===== config.mk =====
export PLATFORM = asap7
export DESIGN_NAME = tg_pwrup_seq_flat
export DESIGN_NICKNAME = d
export VERILOG_FILES = /design/src/rtl/tg_pwrup_seq_if.sv /design/src/rtl/tg_pwrup_seq.sv /design/src/flat_wrapper.sv
export SDC_FILE = /design/constraint.sdc
export NUM_CORES = 1
export LEC_CHECK = 0
export BUFFER_PORTS_ARGS = -buffer_cell BUFx2_ASAP7_75t_R
export CAP_MARGIN = 40
export CORE_MARGIN = 2
export CORE_UTILIZATION = 41
export CORNER = BC
export CTS_BUF_LIST = BUFx16f_ASAP7_75t_R
export DETAILED_ROUTE_END_ITERATION = 16
export PLACE_DENSITY = 0.71
export SLEW_MARGIN = 15
export SYNTH_ARGS = -nofsm -noshare
export SYNTH_HDL_FRONTEND = slang
export SYNTH_SLANG_ARGS = --single-unit

===== constraint.sdc =====
# times in ps, capacitances in fF
create_clock -name clk -period 170 [get_ports clk]
set_input_delay 8.5 -clock clk [delete_from_list [all_inputs] [get_ports clk]]
set_output_delay 8.5 -clock clk [all_outputs]
set_load 1 [all_outputs]

===== src/rtl/tg_pwrup_seq_if.sv =====
// Handshake bundle between the reset/config side and the power-up sequencer:
// request inputs, per-step delays, staged enables and status.
interface tg_pwrup_seq_if #(
    parameter int CNT_W = 4
);
    logic             start;
    logic             abort;
    logic [CNT_W-1:0] dly1;
    logic [CNT_W-1:0] dly2;
    logic [CNT_W-1:0] dly3;
    logic             en1;
    logic             en2;
    logic             en3;
    logic             busy;
    logic             done;
    logic             aborted;
    logic [2:0]       state;

    modport master (
        output start, abort, dly1, dly2, dly3,
        input  en1, en2, en3, busy, done, aborted, state
    );

    modport slave (
        input  start, abort, dly1, dly2, dly3,
        output en1, en2, en3, busy, done, aborted, state
    );
endinterface


===== src/rtl/tg_pwrup_seq.sv =====
// Power-up sequencer: after start, raises en1..en3 one at a time, each after its
// own captured delay; abort unwinds the raised enables highest first.
module tg_pwrup_seq #(
    parameter int CNT_W = 4
) (
    input  logic               clk,
    input  logic               rst_n,
    tg_pwrup_seq_if.slave      bus
);

    typedef enum logic [2:0] {
        S_IDLE  = 3'd0,
        S_WAIT1 = 3'd1,
        S_WAIT2 = 3'd2,
        S_WAIT3 = 3'd3,
        S_DONE  = 3'd4,
        S_PWRDN = 3'd5
    } state_t;

    state_t           r_state;
    state_t           w_state_nxt;
    logic [CNT_W-1:0] r_cnt;
    logic [CNT_W-1:0] w_cnt_nxt;
    logic [CNT_W-1:0] r_dly2;
    logic [CNT_W-1:0] w_dly2_nxt;
    logic [CNT_W-1:0] r_dly3;
    logic [CNT_W-1:0] w_dly3_nxt;
    logic             r_en1;
    logic             r_en2;
    logic             r_en3;
    logic             r_busy;
    logic             r_done;
    logic             r_aborted;
    logic             w_en1_nxt;
    logic             w_en2_nxt;
    logic             w_en3_nxt;
    logic             w_busy_nxt;
    logic             w_done_nxt;
    logic             w_aborted_nxt;
    logic             w_cnt_zero;
    logic             w_go;

    assign w_cnt_zero = (r_cnt == {CNT_W{1'b0}});
    // abort beats a simultaneous start in IDLE
    assign w_go       = bus.start & ~bus.abort;

    // State, datapath and output registers
    always_ff @(posedge clk or negedge rst_n) begin
        if (!rst_n) begin
            r_state   <= S_IDLE;
            r_cnt     <= {CNT_W{1'b0}};
            r_dly2    <= {CNT_W{1'b0}};
            r_dly3    <= {CNT_W{1'b0}};
            r_en1     <= 1'b0;
            r_en2     <= 1'b0;
            r_en3     <= 1'b0;
            r_busy    <= 1'b0;
            r_done    <= 1'b0;
            r_aborted <= 1'b0;
        end else begin
            r_state   <= w_state_nxt;
            r_cnt     <= w_cnt_nxt;
            r_dly2    <= w_dly2_nxt;
            r_dly3    <= w_dly3_nxt;
            r_en1     <= w_en1_nxt;
            r_en2     <= w_en2_nxt;
            r_en3     <= w_en3_nxt;
            r_busy    <= w_busy_nxt;
            r_done    <= w_done_nxt;
            r_aborted <= w_aborted_nxt;
        end
    end

    // Next-state selection
    always_comb begin
        w_state_nxt = r_state;
        case (r_state)
            S_IDLE: begin
                if (w_go) w_state_nxt = S_WAIT1;
                else      w_state_nxt = S_IDLE;
            end
            S_WAIT1: begin
                if (bus.abort)       w_state_nxt = S_PWRDN;
                else if (w_cnt_zero) w_state_nxt = S_WAIT2;
                else                 w_state_nxt = S_WAIT1;
            end
            S_WAIT2: begin
                if (bus.abort)       w_state_nxt = S_PWRDN;
                else if (w_cnt_zero) w_state_nxt = S_WAIT3;
                else                 w_state_nxt = S_WAIT2;
            end
            S_WAIT3: begin
                if (bus.abort)       w_state_nxt = S_PWRDN;
                else if (w_cnt_zero) w_state_nxt = S_DONE;
                else                 w_state_nxt = S_WAIT3;
            end
            S_DONE: begin
                if (bus.abort) w_state_nxt = S_PWRDN;
                else           w_state_nxt = S_DONE;
            end
            S_PWRDN: begin
                if (!r_en3 && !r_en2) w_state_nxt = S_IDLE;
                else                  w_state_nxt = S_PWRDN;
            end
            default: w_state_nxt = S_IDLE;
        endcase
    end

    // Counter, captured delays and next values of the registered outputs
    always_comb begin
        w_cnt_nxt     = r_cnt;
        w_dly2_nxt    = r_dly2;
        w_dly3_nxt    = r_dly3;
        w_en1_nxt     = r_en1;
        w_en2_nxt     = r_en2;
        w_en3_nxt     = r_en3;
        w_aborted_nxt = r_aborted;
        case (r_state)
            S_IDLE: begin
                if (w_go) begin
                    w_cnt_nxt     = bus.dly1;
                    w_dly2_nxt    = bus.dly2;
                    w_dly3_nxt    = bus.dly3;
                    w_aborted_nxt = 1'b0;
                end else begin
                    w_cnt_nxt     = r_cnt;
                end
            end
            S_WAIT1: begin
                if (bus.abort) begin
                    w_aborted_nxt = 1'b1;
                end else if (w_cnt_zero) begin
                    w_en1_nxt = 1'b1;
                    w_cnt_nxt = r_dly2;
                end else begin
                    w_cnt_nxt = r_cnt - {{(CNT_W-1){1'b0}}, 1'b1};
                end
            end
            S_WAIT2: begin
                if (bus.abort) begin
                    w_aborted_nxt = 1'b1;
                end else if (w_cnt_zero) begin
                    w_en2_nxt = 1'b1;
                    w_cnt_nxt = r_dly3;
                end else begin
                    w_cnt_nxt = r_cnt - {{(CNT_W-1){1'b0}}, 1'b1};
                end
            end
            S_WAIT3: begin
                if (bus.abort) begin
                    w_aborted_nxt = 1'b1;
                end else if (w_cnt_zero) begin
                    w_en3_nxt = 1'b1;
                end else begin
                    w_cnt_nxt = r_cnt - {{(CNT_W-1){1'b0}}, 1'b1};
                end
            end
            S_DONE: begin
                if (bus.abort) w_aborted_nxt = 1'b1;
                else           w_aborted_nxt = r_aborted;
            end
            S_PWRDN: begin
                // unwind highest enable first, one per edge
                if (r_en3)      w_en3_nxt = 1'b0;
                else if (r_en2) w_en2_nxt = 1'b0;
                else            w_en1_nxt = 1'b0;
            end
            default: begin
                w_en1_nxt = 1'b0;
                w_en2_nxt = 1'b0;
                w_en3_nxt = 1'b0;
            end
        endcase
        w_busy_nxt = (w_state_nxt != S_IDLE) && (w_state_nxt != S_DONE);
        w_done_nxt = (w_state_nxt == S_DONE);
    end

    assign bus.en1     = r_en1;
    assign bus.en2     = r_en2;
    assign bus.en3     = r_en3;
    assign bus.busy    = r_busy;
    assign bus.done    = r_done;
    assign bus.aborted = r_aborted;
    assign bus.state   = r_state;

endmodule

===== src/flat_wrapper.sv =====
// flat-port wrapper written by rule: the top's interface ports become plain ports
module tg_pwrup_seq_flat 
#(
    parameter int CNT_W = 4
)
  (clk, rst_n, bus_start, bus_abort, bus_dly1, bus_dly2, bus_dly3, bus_en1, bus_en2, bus_en3, bus_busy, bus_done, bus_aborted, bus_state);
  tg_pwrup_seq_if #(.CNT_W(CNT_W)) bus_i ();
  input  logic clk;
  input  logic rst_n;
  input wire logic [$bits(bus_i.start)-1:0] bus_start;
  input wire logic [$bits(bus_i.abort)-1:0] bus_abort;
  input wire logic [$bits(bus_i.dly1)-1:0] bus_dly1;
  input wire logic [$bits(bus_i.dly2)-1:0] bus_dly2;
  input wire logic [$bits(bus_i.dly3)-1:0] bus_dly3;
  output wire logic [$bits(bus_i.en1)-1:0] bus_en1;
  output wire logic [$bits(bus_i.en2)-1:0] bus_en2;
  output wire logic [$bits(bus_i.en3)-1:0] bus_en3;
  output wire logic [$bits(bus_i.busy)-1:0] bus_busy;
  output wire logic [$bits(bus_i.done)-1:0] bus_done;
  output wire logic [$bits(bus_i.aborted)-1:0] bus_aborted;
  output wire logic [$bits(bus_i.state)-1:0] bus_state;
  assign bus_i.start = bus_start;
  assign bus_i.abort = bus_abort;
  assign bus_i.dly1 = bus_dly1;
  assign bus_i.dly2 = bus_dly2;
  assign bus_i.dly3 = bus_dly3;
  assign bus_en1 = bus_i.en1;
  assign bus_en2 = bus_i.en2;
  assign bus_en3 = bus_i.en3;
  assign bus_busy = bus_i.busy;
  assign bus_done = bus_i.done;
  assign bus_aborted = bus_i.aborted;
  assign bus_state = bus_i.state;
  tg_pwrup_seq #(.CNT_W(CNT_W)) u_core (.clk(clk), .rst_n(rst_n), .bus(bus_i));
endmodule

# == Yosys cells after proc, flatten, opt, wreduce, memory -nomap -nowiden ==
# Index checks and enable logic that the tools add are counted.
# classes
addsub,1
eq_ne,18
n_mux,29
bitwise,5
n_reduce_logical,19
# ops
cell,count
$mux W4,7
$pmux W3 S6,1
$pmux W4 S4,1
$reduce_or A4 Y1,4
$mux W3,5
$ne A2 B2 Y1 const B,6
$mux W1,10
$ne A2 B1 Y1 const B,5
$eq A3 B3 Y1 const B,3
$eq A3 B2 Y1 const B,2
$pmux W1 S3,2
$reduce_and A3 Y1,2
$reduce_and A6 Y1,1
$reduce_and A5 Y1,1
$logic_not A4 Y1,1
$not A1 Y1,4
$pmux W1 S2,2
$reduce_and A4 Y1,1
$reduce_bool A4 Y1,1
$sub A4 B1 Y4 const B,1
$eq A3 B1 Y1 const B,1
$logic_not A3 Y1,1
$ne A3 B3 Y1 const B,1
$reduce_bool A3 Y1,1
6 further kinds,8
# totals
reg_bits,21
in_bits,16
out_inout_bits,9
word_cells,82

# == Depth between registers and ports, before layout ==
# depth
ltp_word,6
ltp_mapped,8

# == Least setup slack after synthesis ==
# Ideal clock, no wire load.
# synth_timing
path_kind,register to register
startpoint,reg u_core.r_cnt[0]
endpoint,reg u_core.r_cnt[2]
setup_time_ps,5.7
t_arrival_ps,179.9
path_slack_ps,-15.7
stages_incl_launch_ff,8
n_path_buf,2
synth_period_minus_slack_ps,185.7
path_cell_list,DFFASRHQNx1 AND4x1 BUFx6f NAND2x2 OA211x2 BUFx6f AND3x1 AO221x2
# synth_via
elab_chain_len,4
word_cells_on_any_way,11
classes_between,1 x add/sub; 1 x eq/ne; 7 x mux; 2 x reduce/logical
# synth_lines
element,line_no,source
"start, declared",tg_pwrup_seq.sv:22,logic [CNT_W-1:0] r_cnt;
"start signal, assigned",tg_pwrup_seq.sv:51,r_cnt <= {CNT_W{1'b0}};
"start signal, assigned",tg_pwrup_seq.sv:62,r_cnt <= w_cnt_nxt;
$sub A4 B1 Y4 or $logic_not A4 Y1 (tied branches),--,
$mux W4 (on tied branches),"tg_pwrup_seq.sv:152, tg_pwrup_seq.sv:132, tg_pwrup_seq.sv:142",
$mux W4 (on tied branches),"tg_pwrup_seq.sv:150, tg_pwrup_seq.sv:130, tg_pwrup_seq.sv:140",
$pmux W4 S4,tg_pwrup_seq.sv:118,case (r_state)
# Several ways; a longest one is shown, not always the timed one. The select of a mux whose other input is x is not followed.
# A chain may end at the register's enable or synchronous reset.

# == Worst setup path after layout ==
# Ends and elaborated chain as after synthesis.

==> metrics.txt <==
status finished, violations left; failing checks negative setup slack; Bufs on Longest Clock Path 2; Hold Crit Depth 4; antenna cells 0; Syn Inst Count 132; CP Launch Type flip-flop; adder-cell share of the synthesized area less than 1%; PnR worst setup slack -4.24 ps; area of the die about 110 um2; placed instance count roughly 230; Overall Global Routing Usage between 4 and 5%; Final #Nets 220; clk root buf BUFx16f; initial DRC count 37; Rows 24; Max Slew Vio Count 0; H-Tree Depth 1; WL final 411 um; Resized cells post-CTS 0; DRC Markers 0; synthesized area between 15 and 20 um2; register area share after synthesis a little over two fifths; First-pass DRT Iterations 4; CP endpoint kind flip-flop; first-pass GRT wire length 683 um; VDD IR max approximately 12,000 uV; syn_area_per_cell between 0.1 and 0.15 um2; P per Cell Area around 49,000 mW/mm2; wire length per cell roughly 1.6 um; worst skew pair latency about 29 ps; worst clock skew 1.52 ps; XOR/XNOR Fraction of Synth Area 0%; Port Buffers 24; slew of the pin with the lowest slew margin between 70 and 80 ps; reg2reg path depth 6; simple-gate share of the synthesized area roughly 22%; commonest non-fill, non-tap cells in the layout 34 x BUFx2, 21 x DFFASRHQNx1, 21 x TIEHIx1; hold path endpoint u_core.r_dly3[0]; gpl congestion 0.540; worst setup path startpoint u_core.r_cnt[0]; sum of negative setup slack -6.54 ps; max capacitance violation total 0; Core Area 42.7 um2; die width about 11 um; Period minus WS final between 150 and 200 ps; CTS clk-pin slew, worst paths ~8 ps; Post-DP HPWL approximately 320 um; largest fanout on the critical path 7; CTS tree built; f_max around 5.7 GHz; reg2reg end u_core.r_cnt[2]; main combinational cell family by area after synthesis compound AO/OA/AOI/OAI gates; min-delay src bus_dly3[0]; Worst Path Arrival about 200 ps; Die H 10.7 um; Final setup violation count 2; share of layout cells above drive strength 1 39.9%; IO Count 25; vias in the first global route around 1,400; Vias/cell around 6; largest net degree at the start of global routing 22; total congestion overflow 0; HP Class in2reg; slew margin rel. 77.0%; #FFs+latches synth 21; Starting Density a little over two fifths; Worst R2R Start u_core.r_cnt[0]; critical path class reg2reg; Area Overhead vs Synth 38.5%; reg2reg setup slack -4 ps; total CTS buffers 3; CP required roughly 190 ps; Post-DRT Antenna Nets 0; via count between 1,000 and 1,500; complex-gate fraction of the synthesized area 23.4%; Hold Fails Final Rpt 0; final cell count without fillers about 250; RSZ-0062 raised after global routing true; Final Cycle Share 102%; LEAKAGE approximately 13 nW; Synth cell types 31; clock sinks 21; most common cell after layout, fill and taps aside BUFx2; yosys warns 1
[registers in the layout, indices dropped and copies added (netlist names)]
register and flops:
u_core.bus.aborted 1, u_core.bus.busy 1, u_core.bus.done 1, u_core.bus.en1 1, u_core.bus.en2 1, u_core.bus.en3 1
u_core.bus.state 3, u_core.r_cnt 4, u_core.r_dly2 4, u_core.r_dly3 4
[stage by stage]
stage                     instance area, um2  worst slack (ps)  power [mW]  utilization, %  hold slack (ps)
after floorplan                         19.3             -14.8       0.829               -            -8.40
after global placement                  23.4             -3.87       0.978            54.7             19.3
after detailed placement                23.4             -8.12       0.989            54.7             19.4
after CTS                               25.3             -5.34        1.25            59.3             1.50
after global routing                    25.4             -7.99        1.29            59.5             4.80
final                                   25.4             -4.24        1.25            59.5             4.83
[cell families after synthesis]
kind of cell / count (synthesis)
compound gates: 38
fa+ha+maj: 1
buf+inv: 28
flops: 21
other cells: 1
simple gates: 43
[layout make-up]
type / count / area (um2)
Fill cell: 223 / 17.3
Multi-Input combinational cell: 83 / 8.60
Sequential cell: 21 / 7.96
Timing Repair Buffer: 55 / 4.61
Tap cell: 48 / 1.40
Clock buffer: 3 / 0.962
Tie cell: 21 / 0.919
Inverter: 19 / 0.904
Clock inverter: 1 / 0.0437
[where the power goes]
part | internal (mW) | switching, mW
combinational | 0.343 | 0.330
clock | 0.162 | 0.0713
sequential | 0.291 | 0.0476
[timing repair]
item	CTS	global route
setup buffers	2	0
endpoints found under the hold margin	29	3
pin swaps	3	1
hold buffers	9	1
cloned	1	0
endpoints found under the setup margin	4	5
[routing by layer]
layer | routed length (um) | up-vias | track usage (%)
M1 | - | 577 | -
M2 | 157 | 802 | 9.85
M3 | 209 | 93 | 9.52
M4 | 37 | 17 | 2.01
M5 | 7 | 0 | 0.885
M6 | 0 | 0 | 0
M7 | 0 | - | 0
[worst max-delay path, stage by stage (launching register included)]
cell and delay, ps:
DFFASRHQNx1 42, AND4x1 26, BUFx6f 16, NAND2x2 7
OA211x2 34, AND3x1 16, AO221x2 24
[synth_stat cells]
cell | number | area, um2
DFFASRHQNx1 | 21 | 7.96
INVx1 | 16 | 0.700
AO21x1 | 15 | 1.31
NOR2x1 | 10 | 0.875
AND2x2 | 8 | 0.700
NAND2x1 | 7 | 0.612
OR4x1 | 5 | 0.510
AND3x1 | 4 | 0.350
AND4x1 | 4 | 0.408
AO221x1 | 4 | 0.583
AO32x1 | 4 | 0.467
OAI21x1 | 4 | 0.467
AOI21x1 | 3 | 0.350
BUFx2 | 3 | 0.219
BUFx6f | 3 | 0.437
BUFx3 | 2 | 0.175
INVx2 | 2 | 0.117
NAND2x2 | 2 | 0.292
OA21x2 | 2 | 0.204
OR2x2 | 2 | 0.175
AO221x2 | 1 | 0.160
AO22x1 | 1 | 0.131
AO33x2 | 1 | 0.146
AOI221x1 | 1 | 0.204
BUFx4f | 1 | 0.117
INVx4 | 1 | 0.0875
MAJx2 | 1 | 0.131
NOR2x2 | 1 | 0.146
OA211x2 | 1 | 0.117
OAI22x1 | 1 | 0.146
TIEHIx1 | 1 | 0.0437
[worst max-delay path by stage]
| stage | to | slack [ps] | cells after the start |
|---|---|---|---|
| finish | u_core.r_cnt[2] | -4 | 6 |
| detailed placement | u_core.r_cnt[2] | -8 | 6 |
| CTS | u_core.r_cnt[2] | -5 | 6 |
| floorplan | u_core.r_cnt[2] | -15 | 7 |
| global placement | u_core.r_cnt[2] | -4 | 6 |
| global route | u_core.r_cnt[2] | -8 | 6 |
(Power assumes the default switching activity.)
